--- src/rtl/hermes_input_buffer.sv ---
// Purpose: per-port input FIFO plus packet-framing FSM for one router port.
//          Requests routing while a header sits at the head and streams the granted packet.
// Latency: first write to h is two cycles; ack_h to data_av/sender is one cycle; data_out is combinational from the head.
// Backpressure: credit_o drops when full, data_av is held off until the grant, and pops happen only on data_av && data_ack.
//
// Ports: clock/reset (sync, active-low); rx/data_in/credit_o link side;
//        h/ack_h routing handshake; data_out/data_av/data_ack crossbar side;
//        sender marks a granted packet in flight.
// Optional build macro HERMES_IBUF_STATUS_EN adds occupancy (FIFO count) and
// pkt_err (sticky overflow-attempt flag, cleared only by reset).
module hermes_input_buffer #(
    parameter int DEPTH  = 16,
    parameter int FLIT_W = 16
) (
    input  logic              clock,
    input  logic              reset,
    input  logic              rx,
    input  logic [FLIT_W-1:0] data_in,
    output logic              credit_o,
    output logic              h,
    input  logic              ack_h,
    output logic [FLIT_W-1:0] data_out,
    output logic              data_av,
    input  logic              data_ack,
    output logic              sender
`ifdef HERMES_IBUF_STATUS_EN
    ,
    output logic [$clog2(DEPTH):0] occupancy,
    output logic                   pkt_err
`endif
);
    localparam int AW = $clog2(DEPTH);
    localparam logic [AW:0]       CNT_ONE  = (AW+1)'(1);
    localparam logic [AW:0]       CNT_FULL = (AW+1)'(DEPTH);
    localparam logic [AW-1:0]     PTR_ONE  = AW'(1);
    localparam logic [FLIT_W-1:0] FLIT_ONE = FLIT_W'(1);

    typedef enum logic [2:0] {
        S_IDLE, S_REQ, S_HDR, S_SIZE, S_PAYLOAD, S_END
    } state_t;

    logic [FLIT_W-1:0] mem [DEPTH];
    logic [AW-1:0]     rd_ptr_q, rd_ptr_d;
    logic [AW-1:0]     wr_ptr_q, wr_ptr_d;
    logic [AW:0]       count_q, count_d;
    state_t            state_q;
    logic              h_q, sender_q;
    logic [FLIT_W-1:0] flit_cnt_q;

    logic empty, full, push, pop;

    assign empty    = (count_q == '0);
    assign full     = (count_q == CNT_FULL);
    assign credit_o = !full;
    assign push     = rx && !full;
    assign data_out = mem[rd_ptr_q];
    // Only the streaming states forward flits; REQ shows the header without offering it.
    assign data_av  = !empty && (state_q == S_HDR || state_q == S_SIZE || state_q == S_PAYLOAD);
    assign pop      = data_av && data_ack;
    assign h        = h_q;
    assign sender   = sender_q;

    always_comb begin
        rd_ptr_d = rd_ptr_q;
        wr_ptr_d = wr_ptr_q;
        count_d  = count_q;
        if (push) wr_ptr_d = wr_ptr_q + PTR_ONE;
        if (pop)  rd_ptr_d = rd_ptr_q + PTR_ONE;
        // Simultaneous push and pop leaves the count unchanged.
        if (push && !pop)      count_d = count_q + CNT_ONE;
        else if (pop && !push) count_d = count_q - CNT_ONE;
    end

    // Storage has no reset: occupancy is tracked by the pointers and count.
    always_ff @(posedge clock) begin
        if (push) mem[wr_ptr_q] <= data_in;
    end

    always_ff @(posedge clock) begin
        if (!reset) begin
            rd_ptr_q <= '0;
            wr_ptr_q <= '0;
            count_q  <= '0;
        end else begin
            rd_ptr_q <= rd_ptr_d;
            wr_ptr_q <= wr_ptr_d;
            count_q  <= count_d;
        end
    end

    always_ff @(posedge clock) begin
        if (!reset) begin
            state_q    <= S_IDLE;
            h_q        <= 1'b0;
            sender_q   <= 1'b0;
            flit_cnt_q <= '0;
        end else begin
            unique case (state_q)
                S_IDLE: begin
                    if (!empty) begin
                        state_q <= S_REQ;
                        h_q     <= 1'b1;
                    end
                end
                S_REQ: begin
                    if (ack_h) begin
                        h_q      <= 1'b0;
                        sender_q <= 1'b1;
                        state_q  <= S_HDR;
                    end
                end
                S_HDR: begin
                    if (pop) state_q <= S_SIZE;
                end
                S_SIZE: begin
                    if (pop) begin
                        flit_cnt_q <= data_out;
                        state_q    <= (data_out == '0) ? S_END : S_PAYLOAD;
                    end
                end
                S_PAYLOAD: begin
                    // flit_cnt is at least 1 here, so the decrement never wraps.
                    if (pop) begin
                        flit_cnt_q <= flit_cnt_q - FLIT_ONE;
                        if (flit_cnt_q == FLIT_ONE) state_q <= S_END;
                    end
                end
                S_END: begin
                    // sender stays high through END so the switch sees a clean falling edge.
                    sender_q <= 1'b0;
                    state_q  <= S_IDLE;
                end
                default: state_q <= S_IDLE;
            endcase
        end
    end

`ifdef HERMES_IBUF_STATUS_EN
    logic pkt_err_q;

    assign occupancy = count_q;
    assign pkt_err   = pkt_err_q;

    always_ff @(posedge clock) begin
        if (!reset)                pkt_err_q <= 1'b0;
        else if (rx && !credit_o)  pkt_err_q <= 1'b1;
    end
`endif

endmodule

--- config.mk ---
export PLATFORM = asap7
export DESIGN_NAME = hermes_input_buffer
export DESIGN_NICKNAME = d
export VERILOG_FILES = /design/src/rtl/hermes_input_buffer.sv
export SDC_FILE = /design/constraint.sdc
export NUM_CORES = 1
export LEC_CHECK = 0
export BUFFER_PORTS_ARGS = -buffer_cell BUFx2_ASAP7_75t_R
export CAP_MARGIN = 10
export CORE_MARGIN = 1
export CORE_UTILIZATION = 62
export CORNER = WC
export CTS_CLUSTER_DIAMETER = 30
export CTS_CLUSTER_SIZE = 28
export DETAILED_ROUTE_END_ITERATION = 8
export HOLD_SLACK_MARGIN = 15.0
export PLACE_DENSITY = 0.79
export SKIP_CTS_REPAIR_TIMING = 1
export SLEW_MARGIN = 15
export SYNTH_ARGS = -nofsm -noshare
export SYNTH_HDL_FRONTEND = slang
export SYNTH_SLANG_ARGS = --single-unit
--- constraint.sdc ---
# times in ps, capacitances in fF
create_clock -name clock -period 740 [get_ports clock]
set_input_delay 0 -clock clock [delete_from_list [all_inputs] [get_ports clock]]
set_output_delay 0 -clock clock [all_outputs]
set_load 10 [all_outputs]
# After elaboration in Yosys (flattened, before gate mapping)
# Memories as Yosys holds them, arrays and structs flattened. A register that Yosys moved wholly into a read port is not among the register bits.
# Index checks and enable logic that the tools add are counted.
totals:
  wordCells: 70
  ramBits: 256
  reg_bits: 34
  mem_count: 1
op_classes:
  add_sub_neg: 5
  reduce_logical: 22
  eq_ne: 13
  n_mux: 22
memory_table:
  columns: ["memory", "depth", "width", "rd", "rd_ports_with_merged_regs", "write_ports", "line", "text"]
  rows:
  - ["mem", 16, 16, 1, 1, 1, "42", "logic [FLIT_W-1:0] mem [DEPTH];"]
ops:
  columns: ["op", "n"]
  rows:
  - ["two-way mux 16 bit", 2]
  - ["one-hot mux 16 bit (2 select lines)", 1]
  - ["two-way mux 3 bit", 6]
  - ["equality test 16 x 1 -> 1 bit, second input constant", 1]
  - ["logical NOT 16 bit", 1]
  - ["subtractor 16 x 1 -> 16 bit, second input constant", 1]
  - ["one-hot mux 3 bit (5 select lines)", 1]
  - ["two-way mux 5 bit", 2]
  - ["inequality test 2 bit, second input constant", 5]
  - ["adder 4 x 1 -> 4 bit, second input constant", 2]
  - ["two-way mux 4 bit", 2]
  - ["nonzero test 2 bit", 4]
  - ["equality test 3 x 2 -> 1 bit, second input constant", 2]
  - ["equality test 3 bit, second input constant", 2]
  - ["two-way mux 1 bit", 6]
  - ["AND reduction 3 bit", 2]
  - ["AND reduction 6 bit", 1]
  - ["adder 5 x 1 -> 5 bit, second input constant", 1]
  - ["equality test 5 bit, second input constant", 1]
  - ["logical AND 1 bit", 5]
  - ["logical NOT 5 bit", 1]
  - ["subtractor 5 x 1 -> 5 bit, second input constant", 1]
  - ["logical NOT 1 bit", 4]
  - ["one-hot mux 1 bit (2 select lines)", 2]
  - ["other kinds (5)", 6]

# Depth between registers and ports, before layout
# Gate-level depths: netlist (run 1).
logic_depth:
  depth_word: 8
  mapped_depth: 11
  mapped_depth_nobuf: 9

# Worst setup path after synthesis (run 1)
# No wires, ideal clock.
synth_path:
  path_kind: "flip-flop to flip-flop"
  start: "reg count_q[3]"
  end: "reg count_q[4]"
  arrival_ps: 560.4
  path_stages_with_launch: 11
  setup_time_ps: 8.6
  required_time_ps: 731.4
  period_less_slack_ps: 569.0
  path_slack_ps: 171.0
  cell_sequence: "DFFHQNx1 -> AND4x1 -> NAND2x2 -> AND2x2 -> BUFx3 -> NAND2x1 -> FAx1 -> AND5x1 -> AO21x1 -> XNOR2x2 -> AND2x2"
synth_between:
  elab_cells_between_ends: 16
  classes_between: "add/sub: 2; eq/ne: 1; mux: 2; reduce/logical: 11"
synth_lines:
  columns: ["element", "line", "text"]
  rows:
  - ["start: declaration", "45", "logic [AW:0] count_q, count_d;"]
  - ["start signal: assignment", "87", "count_q <= count_d;"]
  - ["equality test 5 bit *", "53", "assign full = (count_q == CNT_FULL);"]
  - ["logical NOT 1 bit *", null, null]
  - ["named net credit_o", "19", "output logic credit_o,"]
  - ["logical AND 1 bit *", "55", "assign push = rx && !full;"]
  - ["logical NOT 1 bit", "71", "else if (pop && !push) count_d = count_q - CNT_ONE;"]
  - ["logical AND 1 bit", "71", null]
  - ["nonzero test 2 bit (no source line)", null, null]
# The timed path passes the listed nets; every way through them passes the cells marked *. The select of a mux whose other input is x is not followed.
# A chain may end at the register's enable or synchronous reset.

==> flow_summary.yaml, run 1 <==
run_status:
  status: "finished, final reports clean"
power:
  irDropWorstVdd_mv: 1.943
  power_leakage_nw: 2655
  total_power_mw: 0.8851
  power.density_mw_per_mm2: 4172
critical_path:
  arrival_ps: 700
  end_kind: "output port"
  cp.required_ps: 740
  timing.rr.end: "state_q[0]"
  rrSetupSlack_ps: 126
  r2r_cells: 8
  path_cells: "BUFx6f, NAND2x1, OA211x2, OR3x1, OA211x2, OR2x2, BUFx2"
  cp-start-kind: "flop"
  slowest_delay_ps: 185
  path_max_fanout: 40
  cpMaxStageDelayCell: "DFFHQNx3"
  cp_common_cell: "OA211x2"
  path_class: "flop to output port"
flow_run:
  drv_cap: 0
finish:
  n_antenna_cell: 0
  layout_commonest_cell: "DFFHQNx1"
  final_cell_mix: "DFFHQNx1, AO21x1, NOR2x1"
  nets: 1684
  final_cells: 1797
  area_growth_pct: 4.481
  drive_gt1_frac: 0.2793
worst_hold_path:
  worstHoldEndpoint: "wr_ptr_q[2]"
  hold_path_class: "input pin to flop"
  hp-start: "rx"
  hold_path_depth: 5
clock_network:
  clk_pin_slew_worst_paths_ps: 43
  htreeDepth: 1
  numCtsBuffers: 14
  cts_tree: "built"
  numClockSinks: 294
  clk_latency_ps: 136
  cts.path.max_buffers: 3
  cts-root-buf: "BUFx4"
placement:
  placed_cells: 1677
  detailedPlacementHpwl_um: 2405
  port_buffers: 40
  gp_congestion: 0.5599
synth:
  yosysSeqAreaShare: 0.4222
  synth-simple-area-share: 0.2257
  synth_comb_area_leader: "compound AO/OA/AOI/OAI gates"
  synth-seq-cells: 294
  synthXorXnorAreaFrac: 0.006319
  yosys_warnings: 1
  synthAdderAreaFrac: 0.001005
  netlist_instances: 1604
  synth.distinct_cells: 37
  syn_area_um2: 203.1
  synth_ff_type: "DFFHQNx1"
  avgSynthCellArea_um2: 0.1266
  synthArstFlopShare: 0
  synth_compound_area_frac: 0.2530
  syn_nets: 1626
timing:
  rsz0062_at_grt: "false"
  max_freq_ghz: 1.428
  fin_crit_ps: 700.4
  finalMaxSlewViolations: 0
  tightestPinTransition_ps: 261.7
  fin_crit_sh: 0.9465
  max_slew_margin: 0.1821
  skew_ps: 10.95
  setup_tns_ps: 0
  setup_viol: 0
  hold_viol_final: 0
route:
  wl_m2_um: 1544
  highest_layer: "M5"
  m3WireLength_um: 1920
  drt_pass1_iterations: 4
  vias_per_cell: 7.721
  wire_per_inst_um: 2.195
  ant_nets: 0
  wl_m4_um: 391
  drt_first_iter_violations: 400
  drcViolationCount: 0
  dr_total_vias: 13870
  wl_um: 3945
global_routing:
  grt_pass1_vias: 11930
  grt_pass1_wl_um: 6077
  overflow: 0
  grt_usage: 0.1136
  grt_max_degree: 70
floorplan:
  rows: 66
  dieArea_um2: 403.9
  pin_count: 41
  core_area_um2: 321.4
  dieWidth_um: 20.10
  start_util: 0.6318
  dieHeight_um: 20.10
-- synthesized netlist by cell type (all sizes together) (2+ instances only) --
| cell type | number | share of area |
|---|---|---|
| OR4 | 3 | 0.0015 |
| AO32 | 3 | 0.0017 |
| AOI21 | 9 | 0.0052 |
| AO22 | 2 | 0.0013 |
| AND4 | 17 | 0.0085 |
| OR3 | 8 | 0.0034 |
| OA211 | 133 | 0.076 |
| OAI22 | 5 | 0.0036 |
| OR5 | 2 | 0.0011 |
| OA22 | 3 | 0.0022 |
| NAND2 | 176 | 0.076 |
| AOI221 | 3 | 0.0030 |
| OR2 | 2 | 0.00086 |
| OA21 | 51 | 0.026 |
| AND3 | 23 | 0.0099 |
| XNOR2 | 7 | 0.0055 |
| BUF | 132 | 0.058 |
| AND2 | 39 | 0.017 |
| INV | 158 | 0.034 |
| OAI21 | 5 | 0.0029 |
| OA33 | 30 | 0.022 |
| DFFHQN | 294 | 0.42 |
| AND5 | 6 | 0.0034 |
| NOR2 | 238 | 0.10 |
| AO21 | 249 | 0.11 |
-- kinds of logic after synthesis --
logic type,Yosys count
AO/OA/AOI/OAI,496
XOR/XNOR,8
adder cells (fa/ha/maj),1
buffers and inverters,290
flip-flops,294
AND/OR/NAND/NOR,515
-- routing by layer --
metal / global-route usage / up-vias
M5: 0.02060 / 0
M4: 0.01266 / 62
M3: 0.2336 / 780
M1: - / 5478
M7: 0 / -
M6: 0 / 0
M2: 0.2838 / 7554
-- flip-flops by register name, summed over array words and instances, names as in the netlist, named ones only --
name and count:
flit_cnt_q 16, sender 1, count_q 5, h 1
mem 256, wr_ptr_q 4, state_q 3, rd_ptr_q 4
-- final cells by class --
type | count | area [um2]
fill | 1689 | 109.2
multi-input combinational | 1020 | 98.69
sequential | 294 | 85.77
timing repair buffer | 174 | 13.91
inverter | 158 | 6.926
tap | 132 | 3.849
clock buffer | 18 | 2.624
clock inverter | 1 | 0.3791
-- power breakdown --
part	leakage [nW]	internal (mW)	switching, mW
Sequential	939	0.450	0.0357
Combinational	1660	0.125	0.110
Clock	51.3	0.0539	0.107
-- through the flow --
stage	instance area (um2)	setup slack [ps]	util	hold WS [ps]
finish	212.2	39.57	0.6601	19.33
global route	212.2	19.12	0.6601	14.10
CTS	204.2	38.72	0.6355	-79.59
detailed placement	201.2	139.5	0.6261	71.78
global placement	201.2	144.4	0.6261	72.24
floorplan	203.1	171.0	-	12.73
-- worst max path at each step --
stage	from	to	slack, ps
after global placement	flop	state_q[0]	144
after global routing	flop	data_out[7]	19
after floorplan	count_q[3]	count_q[4]	171
final	flop	data_out[7]	40
after detailed placement	flop	state_q[0]	140
after CTS	flop	data_out[7]	39
-- worst max-delay path, delay by kind of cell (launching register included) --
| family | cells | cell delay (ps) |
|---|---|---|
| AO/OA/AOI/OAI | 2 | 116 |
| buffers and inverters | 2 | 142 |
| flip-flops | 1 | 185 |
| AND/OR/NAND/NOR | 3 | 112 |
Note: power is estimated with default switching activity, not from simulation.
==> inputs of run 2 (changes only) <==
==> constraint.sdc (replaced) <==
# times in ps, capacitances in fF
create_clock -name clock -period 655 [get_ports clock]
set_input_delay 0 -clock clock [delete_from_list [all_inputs] [get_ports clock]]
set_output_delay 0 -clock clock [all_outputs]
set_load 10 [all_outputs]
==> flow_summary.yaml, run 2 (synthesis gave the netlist of run 1 again) <==
floorplan:
  start_util: 0.6318
  dieHeight_um: 20.10
  dieArea_um2: 403.9
  dieWidth_um: 20.10
  rows: 66
  pin_count: 41
  core_area_um2: 321.4
placement:
  detailedPlacementHpwl_um: 2474
  port_buffers: 40
  gp_congestion: 0.5722
critical_path:
  slowest_delay_ps: 146
  path_cells: "BUFx10, OA211x2, OA33x2, NAND2x1, INVx1, BUFx2"
  arrival_ps: 640
  path_class: "flop to output port"
  cp-start-kind: "flop"
  cpMaxStageDelayCell: "DFFHQNx3"
  timing.rr.end: "state_q[0]"
  path_max_fanout: 64
  rrSetupSlack_ps: 79
  r2r_cells: 7
  end_kind: "output port"
  cp.required_ps: 655
route:
  wire_per_inst_um: 2.219
  wl_um: 3986
  drcViolationCount: 0
  ant_nets: 0
  drt_pass1_iterations: 4
  vias_per_cell: 7.684
  dr_total_vias: 13800
  drt_first_iter_violations: 533
clock_network:
  htreeDepth: 1
  clk_latency_ps: 136
  cts.path.max_buffers: 3
  numCtsBuffers: 14
  clk_pin_slew_worst_paths_ps: 45
  numClockSinks: 294
  cts_tree: "built"
  cts-root-buf: "BUFx4"
timing:
  rsz0062_at_grt: "false"
  finalMaxSlewViolations: 0
  tightestPinTransition_ps: 250.5
  hold_ws_ps: 27.35
  setup_viol: 0
  fin_crit_sh: 0.9774
  fin_crit_ps: 640.2
  skew_ps: 12.72
  hold_viol_final: 0
  max_slew_margin: 0.2172
  max_freq_ghz: 1.562
  setup_tns_ps: 0
worst_hold_path:
  hp-start: "data_ack"
  hold_path_class: "input pin to flop"
  hold_path_depth: 7
finish:
  top_register: "mem"
  largestRegisters: "mem x256, flit_cnt_q x16, count_q x5"
  n_antenna_cell: 0
  largest_reg_flops: 256
  layout_commonest_cell: "DFFHQNx1"
  area_growth_pct: 4.308
  nets: 1682
  final_cell_mix: "DFFHQNx1, AO21x1, NOR2x1"
  drive_gt1_frac: 0.2794
  num-fill-cells: 1730
global_routing:
  grt_pass1_vias: 11930
  grt_usage: 0.1150
  overflow: 0
  grt_max_degree: 65
  grt_pass1_wl_um: 6089
flow_run:
  drv_cap: 0
power:
  power_leakage_nw: 2630
  power.density_mw_per_mm2: 4755
  irDropWorstVdd_mv: 1.895
run_status:
  status: "finished, final reports clean"
==> run 2: through the flow <==
step	setup WS, ps	utilization	cells	power [mW]	instance area (um2)
final	14.82	0.6590	1796	1.007	211.8
after global routing	5.566	0.6590	1796	1.034	211.8
after CTS	4.859	0.6364	1699	0.9961	204.5
after detailed placement	81.93	0.6268	1679	0.8263	201.5
after global placement	84.43	0.6268	1679	0.8240	201.5
after floorplan	85.96	-	1604	0.7914	203.1
==> run 2: critical path, delay by kind of cell (launching register included) <==
kind	cells	cell delay (ps)
AND/OR/NAND/NOR	1	30
flip-flops	1	146
AO/OA/AOI/OAI	2	131
buffers and inverters	3	173
==> run 2: worst max path at each step <==
stage	from	end	slack, ps	cells after the start
floorplan	count_q[3]	count_q[4]	86	10
global placement	flop	state_q[0]	84	7
detailed placement	flop	state_q[0]	82	7
CTS	flop	data_out[7]	5	6
global route	flop	data_out[7]	6	6
finish	flop	data_out[4]	15	6
==> run 2: per-layer routing <==
| layer | wire length, um | part of all wire | GRT usage | vias to the layer above |
|---|---|---|---|---|
| M6 | 0 | 0 | 0 | 0 |
| M4 | 399 | 0.10 | 0.01515 | 65 |
| M2 | 1556 | 0.39 | 0.2881 | 7504 |
| M7 | 0 | 0 | 0 | - |
| M1 | - | - | - | 5475 |
| M3 | 1947 | 0.49 | 0.2345 | 756 |
| M5 | 82 | 0.021 | 0.02030 | 0 |
==> run 2: report_power, final <==
group	switching, mW	internal [mW]
sequential	0.0396	0.508
combinational	0.128	0.143
clock	0.123	0.0621
total	0.291	0.713
==> run 2: area by class of cell <==
cell class,count,area (um2),area share
flip-flops and latches,294,85.77,0.4050
clock buffers,19,2.697,0.01273
inverters,158,6.926,0.03270
well taps,132,3.849,0.01817
repair buffers,172,13.43,0.06340
multi-input cells,1020,98.75,0.4662
clock inverters,1,0.3791,0.001790
